File: config.mk
export PLATFORM = ihp-sg13g2
export DESIGN_NAME = writeback_unit_flat
export DESIGN_NICKNAME = d
export VERILOG_FILES = /design/src/rtl/writeback_unit_pkg.sv /design/src/rtl/writeback_unit_if.sv /design/src/rtl/writeback_unit_load_align.sv /design/src/rtl/writeback_unit.sv /design/src/flat_wrapper.sv
export SDC_FILE = /design/constraint.sdc
export NUM_CORES = 1
export LEC_CHECK = 0
export ABC_AREA = 1
export BUFFER_PORTS_ARGS = -buffer_cell sg13g2_buf_1
export CAP_MARGIN = 25
export CORE_MARGIN = 17
export CORE_UTILIZATION = 35
export CTS_CLUSTER_DIAMETER = 60
export CTS_CLUSTER_SIZE = 4
export DETAILED_ROUTE_END_ITERATION = 8
export GPL_ROUTABILITY_DRIVEN = 0
export PLACE_DENSITY_LB_ADDON = 0.08
export SYNTH_ARGS = -nofsm -noshare
export SYNTH_HDL_FRONTEND = slang
export SYNTH_HIERARCHICAL = 1
export SYNTH_SLANG_ARGS = --single-unit
File: constraint.sdc
create_clock -name clk -period 1.55 [get_ports clk]
set_input_delay 0.155 -clock clk [delete_from_list [all_inputs] [get_ports clk]]
set_output_delay 0.155 -clock clk [all_outputs]
set_load 0.01 [all_outputs]
File: src/rtl/writeback_unit_pkg.sv
// Shared CPU types for the register-file write-back path: load encodings,
// write-back FSM states and datapath widths.
package writeback_unit_pkg;

    localparam int DATA_W = 32;
    localparam int REG_AW = 5;

    typedef enum logic [2:0] {
        LT_LB  = 3'd0,
        LT_LBU = 3'd1,
        LT_LH  = 3'd2,
        LT_LHU = 3'd3,
        LT_LW  = 3'd4,
        LT_LWL = 3'd5,
        LT_LWR = 3'd6
    } load_type_t;

    typedef enum logic {
        IDLE      = 1'b0,
        WAIT_LOAD = 1'b1
    } wb_state_t;

endpackage

File: src/rtl/writeback_unit_if.sv
// Execute-stage, data-bus and register-file signals of the write-back unit.
// The master side drives instructions and load data; the slave side is the unit.
interface writeback_unit_if;
    import writeback_unit_pkg::*;

    logic              ex_valid;
    logic              ex_reg_write;
    logic [REG_AW-1:0] ex_dest;
    logic [DATA_W-1:0] ex_alu_result;
    logic              ex_is_load;
    logic [2:0]        ex_load_type;
    logic [1:0]        ex_addr_low;
    logic [DATA_W-1:0] ex_rt_old;
    logic              mem_readdata_valid;
    logic [DATA_W-1:0] mem_readdata;
    logic              write_enable;
    logic [REG_AW-1:0] write_reg;
    logic [DATA_W-1:0] write_data;
    logic              stall;
    logic              protocol_error;

    modport master (
        output ex_valid, ex_reg_write, ex_dest, ex_alu_result, ex_is_load,
               ex_load_type, ex_addr_low, ex_rt_old, mem_readdata_valid, mem_readdata,
        input  write_enable, write_reg, write_data, stall, protocol_error
    );

    modport slave (
        input  ex_valid, ex_reg_write, ex_dest, ex_alu_result, ex_is_load,
               ex_load_type, ex_addr_low, ex_rt_old, mem_readdata_valid, mem_readdata,
        output write_enable, write_reg, write_data, stall, protocol_error
    );

endinterface

File: src/rtl/writeback_unit_load_align.sv
// Combinational load alignment: byte/halfword extraction with sign or zero
// extension, word pass-through and LWL/LWR merging with the old register value.
module load_align
    import writeback_unit_pkg::*;
(
    input  load_type_t        i_load_type,
    input  logic [1:0]        i_addr_low,
    input  logic [DATA_W-1:0] i_mem_data,
    input  logic [DATA_W-1:0] i_rt_old,
    output logic [DATA_W-1:0] o_data
);

    logic [4:0]        w_byte_sh;
    logic [4:0]        w_lwl_sh;
    logic [DATA_W-1:0] w_shr;
    logic [DATA_W-1:0] w_lwl;
    logic [DATA_W-1:0] w_lwr;
    logic [7:0]        w_byte;
    logic [15:0]       w_half;

    // LWL shifts by 3-k bytes; for a two-bit k that is simply ~k.
    assign w_byte_sh = {i_addr_low, 3'b000};
    assign w_lwl_sh  = {~i_addr_low, 3'b000};
    assign w_shr     = i_mem_data >> w_byte_sh;
    assign w_byte    = w_shr[7:0];
    assign w_half    = i_addr_low[1] ? i_mem_data[31:16] : i_mem_data[15:0];
    assign w_lwl     = (i_mem_data << w_lwl_sh) | (i_rt_old & ~({DATA_W{1'b1}} << w_lwl_sh));
    assign w_lwr     = w_shr | (i_rt_old & ~({DATA_W{1'b1}} >> w_byte_sh));

    always_comb begin
        o_data = i_mem_data;
        case (i_load_type)
            LT_LB:   o_data = {{24{w_byte[7]}}, w_byte};
            LT_LBU:  o_data = {24'd0, w_byte};
            LT_LH:   o_data = {{16{w_half[15]}}, w_half};
            LT_LHU:  o_data = {16'd0, w_half};
            LT_LWL:  o_data = w_lwl;
            LT_LWR:  o_data = w_lwr;
            default: o_data = i_mem_data;
        endcase
    end

endmodule

File: src/rtl/writeback_unit.sv
// Register-file write-back driver: one registered write per cycle from ALU
// results or aligned load data, stalling upstream while a load is outstanding.
module writeback_unit
    import writeback_unit_pkg::*;
(
    input logic            clk,
    input logic            reset,
    writeback_unit_if.slave wb
);

    wb_state_t         r_state;
    wb_state_t         w_next_state;

    logic [REG_AW-1:0] r_dest;
    load_type_t        r_load_type;
    logic [1:0]        r_addr_low;
    logic [DATA_W-1:0] r_rt_old;
    logic              r_reg_write;

    logic              r_write_enable;
    logic [REG_AW-1:0] r_write_reg;
    logic [DATA_W-1:0] r_write_data;
    logic              r_stall;
    logic              r_protocol_error;

    logic              w_write_enable;
    logic [REG_AW-1:0] w_write_reg;
    logic [DATA_W-1:0] w_write_data;
    logic              w_protocol_error;
    logic              w_latch;
    logic [DATA_W-1:0] w_aligned;

    load_align u_load_align (
        .i_load_type (r_load_type),
        .i_addr_low  (r_addr_low),
        .i_mem_data  (wb.mem_readdata),
        .i_rt_old    (r_rt_old),
        .o_data      (w_aligned)
    );

    always_comb begin
        w_next_state     = r_state;
        w_write_enable   = 1'b0;
        w_write_reg      = r_write_reg;
        w_write_data     = r_write_data;
        w_protocol_error = r_protocol_error;
        w_latch          = 1'b0;
        case (r_state)
            IDLE: begin
                if (wb.mem_readdata_valid) begin
                    w_protocol_error = 1'b1;
                end
                if (wb.ex_valid && wb.ex_is_load) begin
                    w_latch      = 1'b1;
                    w_next_state = WAIT_LOAD;
                end else if (wb.ex_valid && wb.ex_reg_write) begin
                    w_write_enable = (wb.ex_dest != '0);
                    w_write_reg    = wb.ex_dest;
                    w_write_data   = wb.ex_alu_result;
                end
            end
            WAIT_LOAD: begin
                // New instructions are held off by stall, so ex_valid is ignored here.
                if (wb.mem_readdata_valid) begin
                    w_next_state = IDLE;
                    if (r_reg_write) begin
                        w_write_enable = (r_dest != '0);
                        w_write_reg    = r_dest;
                        w_write_data   = w_aligned;
                    end
                end
            end
            default: w_next_state = IDLE;
        endcase
    end

    always_ff @(posedge clk) begin
        if (reset) begin
            r_state          <= IDLE;
            r_dest           <= '0;
            r_load_type      <= LT_LW;
            r_addr_low       <= '0;
            r_rt_old         <= '0;
            r_reg_write      <= 1'b0;
            r_write_enable   <= 1'b0;
            r_write_reg      <= '0;
            r_write_data     <= '0;
            r_stall          <= 1'b0;
            r_protocol_error <= 1'b0;
        end else begin
            r_state          <= w_next_state;
            r_write_enable   <= w_write_enable;
            r_write_reg      <= w_write_reg;
            r_write_data     <= w_write_data;
            r_stall          <= (w_next_state == WAIT_LOAD);
            r_protocol_error <= w_protocol_error;
            if (w_latch) begin
                r_dest      <= wb.ex_dest;
                r_load_type <= load_type_t'(wb.ex_load_type);
                r_addr_low  <= wb.ex_addr_low;
                r_rt_old    <= wb.ex_rt_old;
                r_reg_write <= wb.ex_reg_write;
            end
        end
    end

    assign wb.write_enable   = r_write_enable;
    assign wb.write_reg      = r_write_reg;
    assign wb.write_data     = r_write_data;
    assign wb.stall          = r_stall;
    assign wb.protocol_error = r_protocol_error;

endmodule

File: src/flat_wrapper.sv
// flat-port wrapper written by rule: the top's interface ports become plain ports
module writeback_unit_flat import writeback_unit_pkg::*;
  (clk, reset, wb_ex_valid, wb_ex_reg_write, wb_ex_dest, wb_ex_alu_result, wb_ex_is_load, wb_ex_load_type, wb_ex_addr_low, wb_ex_rt_old, wb_mem_readdata_valid, wb_mem_readdata, wb_write_enable, wb_write_reg, wb_write_data, wb_stall, wb_protocol_error);
  writeback_unit_if wb_i ();
  input logic clk;
  input logic reset;
  input wire logic [$bits(wb_i.ex_valid)-1:0] wb_ex_valid;
  input wire logic [$bits(wb_i.ex_reg_write)-1:0] wb_ex_reg_write;
  input wire logic [$bits(wb_i.ex_dest)-1:0] wb_ex_dest;
  input wire logic [$bits(wb_i.ex_alu_result)-1:0] wb_ex_alu_result;
  input wire logic [$bits(wb_i.ex_is_load)-1:0] wb_ex_is_load;
  input wire logic [$bits(wb_i.ex_load_type)-1:0] wb_ex_load_type;
  input wire logic [$bits(wb_i.ex_addr_low)-1:0] wb_ex_addr_low;
  input wire logic [$bits(wb_i.ex_rt_old)-1:0] wb_ex_rt_old;
  input wire logic [$bits(wb_i.mem_readdata_valid)-1:0] wb_mem_readdata_valid;
  input wire logic [$bits(wb_i.mem_readdata)-1:0] wb_mem_readdata;
  output wire logic [$bits(wb_i.write_enable)-1:0] wb_write_enable;
  output wire logic [$bits(wb_i.write_reg)-1:0] wb_write_reg;
  output wire logic [$bits(wb_i.write_data)-1:0] wb_write_data;
  output wire logic [$bits(wb_i.stall)-1:0] wb_stall;
  output wire logic [$bits(wb_i.protocol_error)-1:0] wb_protocol_error;
  assign wb_i.ex_valid = wb_ex_valid;
  assign wb_i.ex_reg_write = wb_ex_reg_write;
  assign wb_i.ex_dest = wb_ex_dest;
  assign wb_i.ex_alu_result = wb_ex_alu_result;
  assign wb_i.ex_is_load = wb_ex_is_load;
  assign wb_i.ex_load_type = wb_ex_load_type;
  assign wb_i.ex_addr_low = wb_ex_addr_low;
  assign wb_i.ex_rt_old = wb_ex_rt_old;
  assign wb_i.mem_readdata_valid = wb_mem_readdata_valid;
  assign wb_i.mem_readdata = wb_mem_readdata;
  assign wb_write_enable = wb_i.write_enable;
  assign wb_write_reg = wb_i.write_reg;
  assign wb_write_data = wb_i.write_data;
  assign wb_stall = wb_i.stall;
  assign wb_protocol_error = wb_i.protocol_error;
  writeback_unit u_core (.clk(clk), .reset(reset), .wb(wb_i));
endmodule
# ---- Word level (Yosys, flattened, before mapping)
# Index checks and enable logic that the tools add are counted.
dict set report totals {
  ff_bits 83
  input_bits 112
  out_inout_bits 40
  word_cells 59
}
dict set report classes {
  eq_ne 9
  n_shift 4
  muxes 21
  bitwise 8
  n_reduce_logical 7
}
# op n
set op_table {}
lappend op_table {{one-hot mux 32 bit (6 select lines)} 1}
lappend op_table {{two-way mux 32 bit} 4}
lappend op_table {{bitwise AND 32 bit} 2}
lappend op_table {{NOT 32 bit} 2}
lappend op_table {{bitwise OR 32 bit} 2}
lappend op_table {{one-hot mux 32 bit (2 select lines)} 1}
lappend op_table {{<< shifter 32 x 5 -> 32 bit} 1}
lappend op_table {{<< shifter 32 x 5 -> 32 bit, first input constant} 1}
lappend op_table {{>> shifter 32 x 5 -> 32 bit} 1}
lappend op_table {{>> shifter 32 x 5 -> 32 bit, first input constant} 1}
lappend op_table {{two-way mux 5 bit} 4}
lappend op_table {{two-way mux 16 bit} 1}
lappend op_table {{one-hot mux 5 bit (2 select lines)} 1}
lappend op_table {{nonzero test 5 bit} 2}
lappend op_table {{two-way mux 1 bit} 7}
lappend op_table {{equality test 3 x 2 -> 1 bit, second input constant} 2}
lappend op_table {{equality test 3 bit, second input constant} 2}
lappend op_table {{!= test 2 x 1 -> 1 bit, second input constant} 2}
lappend op_table {{!= test 2 bit, second input constant} 2}
lappend op_table {{one-hot mux 1 bit (2 select lines)} 2}
lappend op_table {{AND reduction 4 bit} 1}
lappend op_table {{equality test 3 x 1 -> 1 bit, second input constant} 1}
lappend op_table {{logical NOT 3 bit} 1}
lappend op_table {{logical AND 1 bit} 2}
lappend op_table {{3 further kinds} 3}

# ---- Longest topological paths before layout
# Gate-level depths: netlist (run 1).
dict set report logic_depth {
  ltp_word 9
  ltp_mapped 13
  mapped_depth_nobuf 12
}

# ---- By module
# The synthesis (run 1) kept the hierarchy.
# mod instances cells_each area_per_inst_um2 seq_area_each_um2
set by_module_without_submodules {}
lappend by_module_without_submodules {writeback_unit 1 499 8074.1 4066.1}
lappend by_module_without_submodules {load_align 1 453 3842.6 0.0}

# ---- Worst setup path after synthesis (run 1)
# Ideal clock, no wire load.
dict set report synth_timing {
  path_kind {flip-flop to flip-flop}
  from {register u_core.r_load_type[0]}
  to {register u_core.r_write_data[13] (netlist: u_core/wb.write_data[13])}
  setup_time_ns 0.118
  t_arrival_ns 1.034
  t_required_ns 1.432
  slack_ns 0.398
  path_stages_with_launch 14
  n_path_buf 2
  period_less_slack_ns 1.152
  cell_sequence {dfrbpq_1 -> buf_8 -> nor2_2 -> nor2_2 -> nand2_2 -> nand2_2 -> buf_8 -> nand2_2 -> nor2b_2 -> nand2_2 -> a21oi_1 -> nand3_1 -> nand2_1 -> nor2b_2}
}
dict set report synth_via {
  elab_chain_cells 5
  word_cells_on_any_way 10
  classes_between {5 x eq/ne; 4 x mux; 1 x reduce/logical}
}
# item line_no
set synth_lines {}
lappend synth_lines {{start, declared} writeback_unit.sv:15} ;# load_type_t r_load_type;
lappend synth_lines {{start signal, assigned} writeback_unit.sv:99} ;# r_load_type <= load_type_t'(wb.ex_load_type);
lappend synth_lines {{equality test 3 bit (tied with other cells)} writeback_unit_load_align.sv:32} ;# case (i_load_type)
lappend synth_lines {{one-hot mux 32 bit (6 select lines) (*)} writeback_unit_load_align.sv:32}
lappend synth_lines {{named net u_core.w_aligned[13]} writeback_unit.sv:31} ;# logic [DATA_W-1:0] w_aligned;
lappend synth_lines {{two-way mux 32 bit (*)} writeback_unit.sv:66} ;# if (r_reg_write) begin
lappend synth_lines {{two-way mux 32 bit (*)} writeback_unit.sv:64} ;# if (wb.mem_readdata_valid) begin
lappend synth_lines {{one-hot mux 32 bit (2 select lines) (*)} writeback_unit.sv:48} ;# case (r_state)
lappend synth_lines {{end signal, assigned} writeback_unit.sv:94} ;# r_write_data <= w_write_data;
lappend synth_lines {{end, declared} writeback_unit.sv:22} ;# logic [DATA_W-1:0] r_write_data;
# The timed path passes the listed nets; every way through them passes the cells marked *. The select of a mux whose other input is x is not followed.
# A chain may end at the register's enable or synchronous reset.

# ---- Final worst setup path (run 1)
dict set report layout_timing {
  from {register u_core.r_addr_low[0]}
  to {register u_core.r_write_data[21] (netlist: u_core/wb.write_data[21])}
}
dict set report layout_via {
  elab_chain_cells 9
  word_cells_on_any_way 15
  classes_between {4 x shift; 4 x mux; 7 x bitwise}
}
# item line_no
set layout_lines {}
lappend layout_lines {{start, declared} writeback_unit.sv:16} ;# logic [1:0] r_addr_low;
lappend layout_lines {{start signal, assigned} writeback_unit.sv:100} ;# r_addr_low <= wb.ex_addr_low;
lappend layout_lines {{NOT 2 bit} writeback_unit_load_align.sv:23} ;# assign w_lwl_sh = {~i_addr_low, 3'b000};
lappend layout_lines {{<< shifter 32 x 5 -> 32 bit} writeback_unit_load_align.sv:27} ;# assign w_lwl = (i_mem_data << w_lwl_sh) | (i_rt_old & ~({DATA_W{1'b1}} << w_lwl_sh));
lappend layout_lines {{NOT 32 bit} writeback_unit_load_align.sv:27}
lappend layout_lines {{bitwise AND 32 bit} writeback_unit_load_align.sv:27}
lappend layout_lines {{bitwise OR 32 bit} writeback_unit_load_align.sv:27}
lappend layout_lines {{one-hot mux 32 bit (6 select lines) (*)} writeback_unit_load_align.sv:32}
lappend layout_lines {{named net u_core.w_aligned[21]} writeback_unit.sv:31}
lappend layout_lines {{two-way mux 32 bit (*)} writeback_unit.sv:66}
lappend layout_lines {{two-way mux 32 bit (*)} writeback_unit.sv:64}
lappend layout_lines {{one-hot mux 32 bit (2 select lines) (*)} writeback_unit.sv:48}
# Marks and branches as above.

==> impl_summary.md, run 1 <==
Status
The flow ran to the end, but the final reports show violations. The final reports fail on max-fanout violations.

Worst setup path
For the worst flop-to-flop path, the logic depth is 12. Along the worst path, the maximum fanout reaches 8. Traced cell by cell, the critical path runs through buf_1 -> nand2_1 -> nand3_1 -> nand3_1 -> nand2_2 -> buf_4 -> nor2b_2 -> nand2_1 -> a21oi_1 -> nand3_1 -> nand2_1 -> nor2b_2. The capture point of the worst reg-to-reg path is u_core/wb.write_data[21].

The critical path data required time is 1740 ps. The worst setup path category is reg2reg. The worst reg2reg path startpoint is u_core/r_addr_low[0]. The maximum cell stage delay along the critical path is ~220 ps. On the critical path, the stage with the largest delay is an instance of sg13g2_dfrbpq_2.

The worst setup path is captured at a register. STA puts the critical path data arrival time at between 1500 and 2000 ps. The worst path buffer plus inverter count is 2. The slack of the worst reg-to-reg path is between 70 and 80 ps. In this design, the largest share of critical-path delay is due to simple AND/OR/NAND/NOR gates. STA classifies the critical path startpoint as a register.

Placed design
The number of buffer cells added on primary ports is between 150 and 200. Before CTS, the worst setup slack after placement is between 15 and 20 ps. Detailed placement finished with a half-perimeter wire length of about 27,000 um. The area of placed instances is about 14,000 um^2.

STA
Setup violations remaining at the end of the flow were counted as 0. Summed over all failing endpoints, the final setup total negative slack is 0 ps. Clock skew on the completed layout was measured at ~13 ps. The routed design could run at a clock period as short as 1470 ps. The final number of max-transition violations is 0. In this run the tightest slew margin relative to its limit is 89.7%.

The slew at the pin closest to its max-slew limit is 258 ps. Once routing completed, OpenROAD measured the worst setup slack at 75.6 ps. Hold timing on the final database bottoms out at a slack of ~24 ps. The final-report hold violation count is 0.

The max-fanout violation count is 1. Setup repair after global routing left no endpoint under its margin. The post-route clock period utilization is 95.1%. The fmax is 0.678 GHz.

Yosys
The synthesized netlist occupies a cell area of 11,900 um^2. The warning count from the yosys run is 5. Sorting the synthesized cells by area gives the leading types as sg13g2_dfrbpq_1 34%, sg13g2_nand2_1 13%, sg13g2_a21oi_1 7.9%, sg13g2_nand3_1 7.4%, sg13g2_o21ai_1 5.3%. After Yosys synthesis, XOR and XNOR cells account for 0% of the synthesized area. The cell count after synthesis is about 950. Of the total synthesized cell area, the portion taken by AND, OR, NAND and NOR gates is ~40%. The fraction of synthesized cell area taken by the top area cell type is 34.1%. The average instance area after synthesis is roughly 13 um^2. The number of synthesized register bits is 83. The proportion of synthesized area in mux cells is 0%.

The largest total area in the synthesized netlist belongs to sg13g2_dfrbpq_1. For this run, the register share of the synthesized area comes to between 30% and 40%. The number of distinct library cells after synthesis is 27.

The synthesized-area fraction occupied by ao, oa, aoi and oai cells is around 14%. The most used flip-flop cell after synthesis is sg13g2_dfrbpq_1. The main combinational cell family by area after synthesis is simple AND/OR/NAND/NOR gates.

Pwr
The clock network is responsible for about a third of the overall power. The worst vdd rail ir drop is ~5500 uV. The internal power component is approximately 5.2 mW. The fraction of power spent switching nets is 22.9%. The share of total power in combinational logic is between 10% and 20%. The areal power density over the cells is ~460 nW/um^2.

Of the total power, registers draw 47.0%. The total net switching power is ~1.5 mW. The static leakage power is roughly 1200 nW.

Overall power consumption after layout is estimated at around 6.7 mW.

Min path
The startpoint of the most critical hold path is reset. Counting instances, the worst hold path has a depth of 2. The worst min-delay path class is in2reg.

The hold-critical path endpoint is u_core/wb.protocol_error.

Clocking
The clock passes through at most 2 buffers. TritonCTS created 17 clock buffers. The H-tree generated during clock tree synthesis spans 4 levels.

The root buffer selected by CTS is sg13g2_buf_8. At the later pin of the worst-skew pair, clock insertion delay measures 310 ps. The clock tree from TritonCTS is built.

Clock tree synthesis found a total of 83 sinks. After clock tree synthesis, the clock-pin slew on the worst setup and hold paths is approximately 30 ps.

Global route
Entering global routing, the biggest net connects 17 pins. The via count of the first global-routing pass is roughly 7,100. The total grt overflow is 0. The wire length of the first global-routing pass is between 40,000 and 50,000 um. Global routing used approximately 9.0% of the available tracks.

The number of antenna violations at the first check in global routing came to 0.

Final layout
The post-layout net count is about 1,400. From synthesis to final layout, the design area changed by 22.3%. The post-layout instance area is approximately 15,000 um^2. The fill cell instance count of the final layout is roughly 2,200. The repair_antennas step left the layout with diodes totalling 0.

Leaving out fill and tap cells, the most frequent cells in the layout are 242 x sg13g2_buf_1, 219 x sg13g2_nand2_1, 104 x sg13g2_a21oi_1. The most common library cell in the layout ignoring fill and taps is sg13g2_buf_1. The proportion of layout cells with a drive suffix above 1 is 11.5%.

Drt
The iteration-0 DRC count of the detailed router is between 300 and 400. The number of antenna-violating nets in the routed design is 0. Summed over all layers, the routed wires come to 32,200 um. The length of routed wiring on Metal2 is 16,500 um.

In the routed layout, each cell is associated on average with a via count of 5.31. The average routed wire per standard cell is 25.3 um. The pre-antenna-repair detailed-routing pass consisted of 5 iterations.

Detailed routing placed a total of 15,000 um of wire on Metal3. The DRC violations left is 0. The routed layout has 6,745 vias. The routed length on Metal4 is roughly 600 um.

Die
For this design the top-level I/O count stands at approximately 150. The placement row count is 48. The core region area is between 30,000 and 40,000 um^2. The floorplan step set the die width to approximately 220 um. The total die area is 47,800 um^2.

The starting density of the core is between 30% and 40%. The die extent in y is 219 um. The tap cell count is 0.

Flow run
The count of maximum capacitance violations is 0.
## timing repair
item | in CTS | in global routing
setup endpoints to repair | 0 | 17
hold buffers | 0 | 0
setup buffers | 0 | 4
resized for setup | 0 | 6
## power groups by stage
| stage | clock network [mW] | logic [mW] | registers, mW |
|---|---|---|---|
| final | 2.35 | 1.23 | 3.17 |
| after global routing | 2.49 | 1.38 | 3.18 |
| after CTS | 2.40 | 1.23 | 3.17 |
| after detailed placement | 0 | 1.22 | 3.20 |
| after global placement | 0 | 1.22 | 3.20 |
| after floorplan | 0 | 0.860 | 3.19 |
## cell type report
type | count | area, um^2 | share of cell area [%]
timing repair buffer | 269 | 2130 | 14.6
clock inverter | 13 | 70.8 | 0.486
inverter | 78 | 452 | 3.10
sequential | 83 | 4070 | 27.9
tie | 83 | 602 | 4.13
multi-input combinational | 727 | 6500 | 44.6
clock buffer | 17 | 749 | 5.14
## how the worst max path moves through the flow
stage                          start                        to  slack (ps)  depth (start not counted)
2_1_floorplan  u_core/r_load_type[0]  u_core/wb.write_data[13]         400                         13
3_3_place_gp    u_core/r_addr_low[1]  u_core/wb.write_data[13]          70                         12
3_5_place_dp    u_core/r_addr_low[1]  u_core/wb.write_data[13]          20                         12
4_1_cts         u_core/r_addr_low[1]  u_core/wb.write_data[13]          10                         12
5_1_grt        u_core/r_load_type[1]   u_core/wb.write_data[9]           6                         13
6_report        u_core/r_addr_low[0]  u_core/wb.write_data[21]          80                         12
## worst register-to-register path: stages, from the launching register on
cell and delay [ps]:
sg13g2_dfrbpq_2 220, sg13g2_buf_1 130, sg13g2_nand2_1 70, sg13g2_nand3_1 140, sg13g2_nand3_1 90, sg13g2_nand2_2 90
sg13g2_buf_4 140, sg13g2_nor2b_2 50, sg13g2_nand2_1 120, sg13g2_a21oi_1 120, sg13g2_nand3_1 100, sg13g2_nand2_1 60
sg13g2_nor2b_2 30
## cells in the mapped netlist, types with 3 or more instances
library cell	count
sg13g2_buf_8	13
sg13g2_buf_1	18
sg13g2_nor2b_2	40
sg13g2_buf_4	10
sg13g2_buf_16	3
sg13g2_nor3_1	14
sg13g2_nor2_1	46
sg13g2_nand2b_1	15
sg13g2_a22oi_1	9
sg13g2_dfrbpq_1	83
sg13g2_nand2b_2	30
sg13g2_a21oi_1	104
sg13g2_nor2_2	8
sg13g2_nand3_1	97
sg13g2_buf_2	19
sg13g2_inv_1	73
sg13g2_nand2_1	219
sg13g2_nor2b_1	57
sg13g2_nand2_2	14
sg13g2_o21ai_1	70
## cells by family (layout without fill, tap and decap cells)
kind of cell | after synthesis | after routing
other cells | 1 | 83
compound gates | 184 | 184
flops | 83 | 83
buf+inv | 141 | 377
simple gates | 543 | 543
## metrics by stage
stage | instances | util [%]
finish | 1270 | 43.7
global route | 1270 | 43.7
floorplan | 1034 | -
CTS | 1266 | 43.5
detailed placement | 1236 | 41.1
global placement | 1235 | 41.0
## metal layers
metal / share of wire [%] / GRT usage [%] / vias to the layer above
Metal5: 0 / 0 / -
Metal2: 51 / 21.7 / 2968
Metal1: - / - / 3672
Metal4: 1.9 / 0.0276 / 0
Metal3: 47 / 14.9 / 105
(Power assumes the default switching activity.)
==> inputs of run 2 (changes only) <==
Settings changed: ABC_AREA 1 to 0, CORE_MARGIN 17 to 25, PLACE_DENSITY_LB_ADDON 0.08 to default.
==> run 2 against run 1 <==
Effect of this change:
- the flow still finishes with violations (max-fanout violations)
- flip-flop and latch count unchanged
- clock power about the same
- combinational power decreased by 33%
- routed wire length decreased by 7.9%
- first-iteration DRC count increased by 20%
- worst setup slack got worse by 13 ps
- sequential power decreased by 3%
- non-clock buffer count decreased by 20
- register-to-register slack about the same
- critical endpoint is now u_core/wb.write_data[10]
- clock-buffer cell count unchanged
- largest power group unchanged
- synthesized area decreased by 7.0%
==> impl_summary.md, run 2 <==
Global route
Across every metal layer, demand over resource in global routing totals ~7.5%. The via count of the first global-routing pass is a little under 6,000. The number of antenna violations at the first check in global routing is 0. The first global-routing pass estimated between 40,000 and 50,000 um of wire. The largest net degree at the start of global routing is 17. The total grt overflow is 0.

Clocking
Hold repair after CTS inserted 0 buffers. At the later pin of the worst-skew pair, clock insertion delay measures 300 ps. The number of clock buffers inserted by TritonCTS is 17. The clock slew at the register clock pins of the worst setup and hold paths is ~30 ps. The clock tree from TritonCTS is built. The count of H-tree levels built during CTS is 4.

Buffers added to address setup during post-CTS repair amount to 0. Counting every sink on the clock net gives 83. The root buffer cell chosen for the clock tree is sg13g2_buf_8.

The clock passes through at most 2 buffers.

Final layout
In the layout the commonest cells are 218 x sg13g2_buf_1, 109 x sg13g2_nand2_1, 83 x sg13g2_dfrbpq_1, 83 x sg13g2_tiehi, 72 x sg13g2_mux2_1. The post-route netlist has 12.4% of its cells at a drive strength greater than 1. The area overhead of the layout relative to synthesis is 21.6%. The post-layout net count is between 1,000 and 1,500.

The antenna diode count is 0. In the final layout, the multi-input gates occupy 5900 um^2. The fill cell instance count of the final layout is 1,946. The library cell used most frequently in the layout, excluding fill and tap cells, is sg13g2_buf_1. The sequential cell area is between 4000 and 5000 um^2.

Yosys
In the synthesized netlist the dominant register cell turns out to be sg13g2_dfrbpq_1. The number of distinct library cells after synthesis is 35. The largest area contributor in the netlist is sg13g2_dfrbpq_1. Yosys attributes the largest share of cell area to sg13g2_dfrbpq_1 37%, sg13g2_mux2_1 12%, sg13g2_nand2_1 7.1%, sg13g2_mux4_1 5.2%, sg13g2_nor3_2 4.6%.

Summed over its instances, the top area cell type makes up about 37% of the synthesized netlist area. The cell count after synthesis is ~670. The average instance area after synthesis is 16.6 um^2. Sorting the synthesized cells by how often they occur yields 109 x sg13g2_nand2_1, 83 x sg13g2_dfrbpq_1, 72 x sg13g2_mux2_1.

Yosys printed 5 warnings. The library cell with the highest instance count after synthesis is sg13g2_nand2_1. The cell area that synthesis handed to floorplanning was approximately 11,000 um^2. After synthesis the netlist holds a flip-flop and latch count of just over 80.

Sequential elements use between 30% and 40% of the synthesized area.

Die
The number of top-level pins is ~150. The initial utilization of the core area, before any placement, comes to between 30% and 40%. Row generation in the floorplan step produced between 40 and 50 rows. The core region is 30,800 um^2. Measured along the x axis, the die boundary spans between 200 and 250 um. The total die area is 51,900 um^2.

During tapcell insertion the tool placed 0 well taps. Measured along the y axis, the die boundary spans ~230 um.

STA
The final-report hold violation count came to 0. Hold timing on the final database bottoms out at a slack of 22.4 ps. The headroom to the max-slew limit is between 80% and 90%. The worst clock skew is 6.75 ps. The fmax is a little under 0.7 GHz. The max-fanout violation count is 1.

The post-route clock period utilization is roughly 96%. The setup total negative slack is 0 ps. At the pin with the least slew margin, the transition time is approximately 400 ps. The final number of max-transition violations is 0. After layout, the minimum clock period comes to around 1500 ps.

Setup repair after global routing left no endpoint under its margin. Setup violations remaining at the end of the flow were counted as 0.

Drt
Summing over every cut layer, the via total after detailed routing is between 5,000 and 6,000. The DRC violations left is 0. The overall routed net length is 29,600 um.

The via-per-instance ratio is around 6.0. Dividing the detail-routed wire length by the instance count gives just over 30 um. The number of antenna-violating nets in the routed design is 0. The pre-antenna-repair detailed-routing pass consisted of 5 iterations. The iteration-0 DRC count of the detailed router is 382.

Placed design
The wire-length estimate of the detail-placed layout is 24,800 um. The count of buffers added on input and output ports is approximately 150.

Pwr
The worst-case IR drop observed on VDD is between 7000 and 8000 uV. Summed over all cells, the static leakage comes to approximately 1100 nW. In this run the power density over the cells is 463 nW/um^2.

Flow run
Across the run, the number of max-cap violations was 0.

Worst setup path
The nature of the critical path endpoint is a register. The category of the worst setup path launch point is a register. The critical path data required time is about 1700 ps. In this run the worst path has a maximum fanout of 8. The data arrival time of the worst path is ~1700 ps. The setup path with the least slack is of type reg2reg.

Status
The final reports fail on max-fanout violations. The flow ran to the end, but the final reports show violations.

Min path
The min-delay analysis places its worst path in the category in2reg.
run 2: cell count changes in the layout (fill, tap and decap cells not counted), sizes merged, moves of 41 or more:
cell,previous run,this run
a21oi,105,47
inv,91,35
mux2,0,72
nand2,233,112
nand2b,45,4
nand3,97,16
nor2b,97,5
run 2: worst max-delay path, cell delays in order (launching register included):
cell             delay (ps)
sg13g2_dfrbpq_1         210
sg13g2_buf_1            170
sg13g2_buf_2            180
sg13g2_buf_1            130
sg13g2_mux4_1           230
sg13g2_a22oi_1           90
sg13g2_nand3_1          110
sg13g2_mux2_1           140
sg13g2_nor2_1            70
sg13g2_nor3_2            40
run 2: report_power, final:
group | switching, mW | internal, mW
registers | 0.0489 | 3.03
clock network | 0.759 | 1.57
logic | 0.457 | 0.370
total | 1.26 | 4.97
run 2: worst paths after layout:
path                             from                  endpoint  slack, ps  cells after the start
min reg2reg  u_core/wb.protocol_error  u_core/wb.protocol_error        290                      2
min                  wb_ex_rt_old[15]       u_core/r_rt_old[15]         20                      3
max reg2reg      u_core/r_addr_low[0]  u_core/wb.write_data[10]         60                      9
max              u_core/r_addr_low[0]  u_core/wb.write_data[10]         60                      9
run 2: repair_timing:
action / in CTS / in global routing
endpoints found under the hold margin: 0 / 0
endpoints found under the setup margin: 0 / 2
resized for setup: 0 / 2
run 2: through the flow:
| step | utilization, % | std cells | setup slack [ps] | area (um^2) | power, mW |
|---|---|---|---|---|---|
| after floorplan | - | 751 | 357 | 11700 | 3.68 |
| after detailed placement | 41.1 | 941 | 94.7 | 12600 | 3.92 |
| after CTS | 43.7 | 971 | 85.0 | 13500 | 6.27 |
| after global placement | 41.0 | 939 | 134 | 12600 | 3.91 |
| after global routing | 43.7 | 971 | 10.2 | 13500 | 6.45 |
| final | 43.7 | 971 | 62.7 | 13500 | 6.23 |
run 2: layout make-up:
| class | count | area share, % |
|---|---|---|
| flip-flops and latches | 83 | 30.2 |
| tie cells | 83 | 4.47 |
| inverters | 22 | 0.889 |
| multi-input cells | 504 | 43.8 |
| clock inverters | 13 | 0.525 |
| clock buffers | 17 | 5.56 |
| repair buffers | 249 | 14.6 |
run 2: per-layer routing:
metal / wire length [um] / track usage [%] / vias up
Metal1: - / - / 2961
Metal2: 14800 / 18.4 / 2679
Metal3: 13600 / 12.2 / 206
Metal4: 1230 / 0.0508 / 0
Metal5: 0 / 0 / -
run 2: kinds of logic after synthesis:
| group | after synthesis | share of synthesized area, % |
|---|---|---|
| simple gates | 286 | 23.7 |
| compound gates | 130 | 12.5 |
| mux | 87 | 17.0 |
| flops | 83 | 36.7 |
| buf+inv | 81 | 9.97 |
| xor+xnor | 1 | 0.131 |
| other cells | 1 | 0.0655 |
==> inputs of run 3 (changes only) <==
--- a/config.mk
+++ b/config.mk
@@ -8,3 +8,3 @@
 export ABC_AREA = 0
-export BUFFER_PORTS_ARGS = -buffer_cell sg13g2_buf_1
+export BUFFER_PORTS_ARGS = -buffer_cell sg13g2_buf_2
 export CAP_MARGIN = 25
==> constraint.sdc (replaced) <==
create_clock -name clk -period 1.55 [get_ports clk]
set_input_delay 0 -clock clk [delete_from_list [all_inputs] [get_ports clk]]
set_output_delay 0 -clock clk [all_outputs]
set_load 0.01 [all_outputs]
==> run 3 against run 2 <==
Effect of this change:
- the flow still finishes with violations (max-fanout violations)
- utilization increased by 4.8 points
- combinational power grew 20%
- clock power about the same
- sequential power barely moved
- routed wire length increased by 4.3%
- die area is the same
- critical path depth down 1
- register-to-register slack improved by 30 ps
- first-iteration DRC count grew 5.5%
- sequential share of layout area is 3.0 points lower
- clock skew is 3.1 ps lower
- via count up 5.8%
==> impl_summary.md, run 3 (synthesis results as in run 2) <==
Global route
The global routing usage on Metal3 is 12.5%. Summed over all layers, the global routing overflow is 0. The wire length of the first global-routing pass is around 45,000 um. The all-layer global routing usage is under 10%. Entering global routing, the biggest net connects 17 pins.

The Metal2 layer usage reported by global route is 18.6%. The layer carrying the most global-route usage is Metal2. The via count of the first global-routing pass is around 6,300. The Metal4 layer usage reported by global route is less than 1%. The number of antenna violations at the first check in global routing was 0.

Die
The tap cell count is 0. The total die area is between 50,000 and 60,000 um^2. The die extent in y is 228 um. Row generation in the floorplan step produced between 40 and 50 rows. The number of top-level pins is between 150 and 200.

The floorplan step set the die width to 228 um. The core region area is a little over 30,000 um^2. The starting density of the core is between 30% and 40%.

Worst setup path
The largest driver fanout on the critical path is 8. Traced cell by cell, the critical path runs through buf_1 -> and2_1 -> buf_1 -> a221oi_1 -> o21ai_1 -> mux2_1 -> nor2_1 -> nor3_2. The standard cell with the maximum stage delay on the critical path is sg13g2_and2_1. STA classifies the critical path endpoint as a register. The largest single stage delay on the critical path is approximately 210 ps. The critical path in this run is classified as reg2reg. The category of the worst setup path launch point is a register. The kind of cell with the highest combined delay on the critical path is buffers and inverters.

The data arrival time of the worst path is approximately 1600 ps. The number of buffers and inverters on the critical path is 2. For the worst setup path, the data required time is about 1700 ps. The cell repeated most along the worst path is sg13g2_buf_1.

Pwr
In this run, flip-flops and latches consume 48.1% of the power. The areal power density over the cells is between 400 and 500 nW/um^2. In this run switching power makes up between 20% and 30% of total power. The proportion of power drawn by the clock network is 36.3%. The static leakage power is 1090 nW.

The share of total power in combinational logic is 15.5%. The worst vdd rail ir drop is 15,000 uV. The internal power of the cells totals between 5 and 6 mW. The analysis attributes to net switching a power of around 1.3 mW.

Clocking
In this run the deepest clock path goes through 2 buffers. In this run, CTS created clock tree buffers numbering 17. The root buffer selected by CTS is sg13g2_buf_8. The H-tree was split into 4 levels.

The clock slew at the register clock pins of the worst setup and hold paths is 30 ps. The worst-skew pair later-pin latency is about 300 ps. The clock drives 83 sinks. TritonCTS built the clock tree.

Drt
The via-per-instance ratio is ~5.9. The first detailed-routing pass took 4 iterations. The average routed wire per standard cell is 29.5 um. The DRC violations left is 0. The first routing iteration left 403 violations. The routed design has 30,900 um of wire. The routed layout has 6,183 vias. The number of antenna-violating nets in the routed design is 0.

STA
Timing would allow up to roughly 0.7 GHz. The worst clock skew is approximately 3.7 ps. After layout, the minimum clock period comes to between 1000 and 1500 ps.

The final-report hold violation count came to 0. Setup violations remaining at the end of the flow were counted as 0. The max-fanout violation count was 1. The headroom to the max-slew limit is 87.8%. The worst path meets setup with roughly 93 ps of slack. The tightest hold margin is 9.06 ps.

Dividing the final minimum period by the clock period gives 94.0%. The setup total negative slack is 0 ps. The final number of max-transition violations is 0.

The slew at the pin closest to its max-slew limit is ~300 ps. Setup repair after global routing left no endpoint under its margin.

Placed design
The number of buffer cells added on primary ports is 151. Once detailed placement completed, the half-perimeter wirelength came to about 25,000 um. The worst slack at placement is between 100 and 150 ps.

Counting tap cells, the placed design contains a total of around 940 instances.

Min path
The min-delay analysis places its worst path in the category in2reg.

Final layout
Relative to the synthesized area, the layout overhead comes to 34.9%. Leaving out fill and tap cells, the most frequent cells in the layout are 167 x sg13g2_buf_2, 109 x sg13g2_nand2_1, 83 x sg13g2_dfrbpq_1, 83 x sg13g2_tiehi, 76 x sg13g2_buf_1. The sequential cell area is roughly 4100 um^2.

The proportion of layout cells with a drive suffix above 1 is between 20% and 30%. The post-layout net count is 1,148. The library cell used most frequently in the layout, excluding fill and tap cells, is sg13g2_buf_2. In the final layout, the multi-input gates occupy between 5000 and 6000 um^2. The layout has roughly 1,800 filler cells. The antenna diode count is 0. The finished layout holds ~1,000 standard cells, fillers aside.

Flow run
The count of maximum capacitance violations is 0.

Status
The run finished, with violations left. The checks that failed: max-fanout violations.
-- run 3: power by group through the flow --
stage	Combinational, mW	Clock [mW]	Sequential (mW)
floorplan	0.579	0	3.10
global placement	0.853	0	3.10
detailed placement	0.862	0	3.10
CTS	0.982	2.37	3.08
global route	1.08	2.46	3.08
finish	0.992	2.32	3.08
-- run 3: final timing paths --
check / from / end / slack (ps) / cells after the start
setup / recovery: u_core/r_load_type[2] / u_core/wb.write_data[16] / 90 / 8
setup reg to reg: u_core/r_load_type[2] / u_core/wb.write_data[16] / 90 / 8
hold / removal: wb_ex_alu_result[8] / u_core/wb.write_data[8] / 9 / 4
hold reg to reg: u_core/wb.protocol_error / u_core/wb.protocol_error / 290 / 2
-- run 3: metrics by stage --
stage | instance area, um^2 | utilization, % | power, mW
2_1_floorplan | 11700 | - | 3.68
3_3_place_gp | 12900 | 41.9 | 3.95
3_5_place_dp | 12900 | 41.9 | 3.96
4_1_cts | 14900 | 48.4 | 6.43
5_1_grt | 14900 | 48.5 | 6.62
6_report | 14900 | 48.5 | 6.39
-- run 3: final cells by class --
class / count / area share [%]
multi-input combinational: 504 / 39.5
sequential: 83 / 27.2
timing repair buffer: 325 / 23.0
clock buffer: 17 / 5.01
tie: 83 / 4.03
inverter: 22 / 0.801
clock inverter: 13 / 0.474
-- run 3: metal layers --
layer / vias up / wire [um]
Metal2: 2799 / 15000
Metal4: 10 / 1860
Metal3: 265 / 14000
Metal1: 3109 / -
Metal5: - / 60
-- run 3: what timing repair did --
| action | CTS | global route |
|---|---|---|
| setup buffers | 0 | 2 |
| hold endpoints to repair | 75 | 1 |
| endpoints found under the setup margin | 0 | 1 |
| resized for setup | 0 | 1 |
| hold buffers | 72 | 1 |
-- run 3: tightest hold or removal path: stages --
cell	delay (ps)
sg13g2_buf_2	60
sg13g2_mux2_1	90
sg13g2_nor2_1	40
sg13g2_nor3_2	50
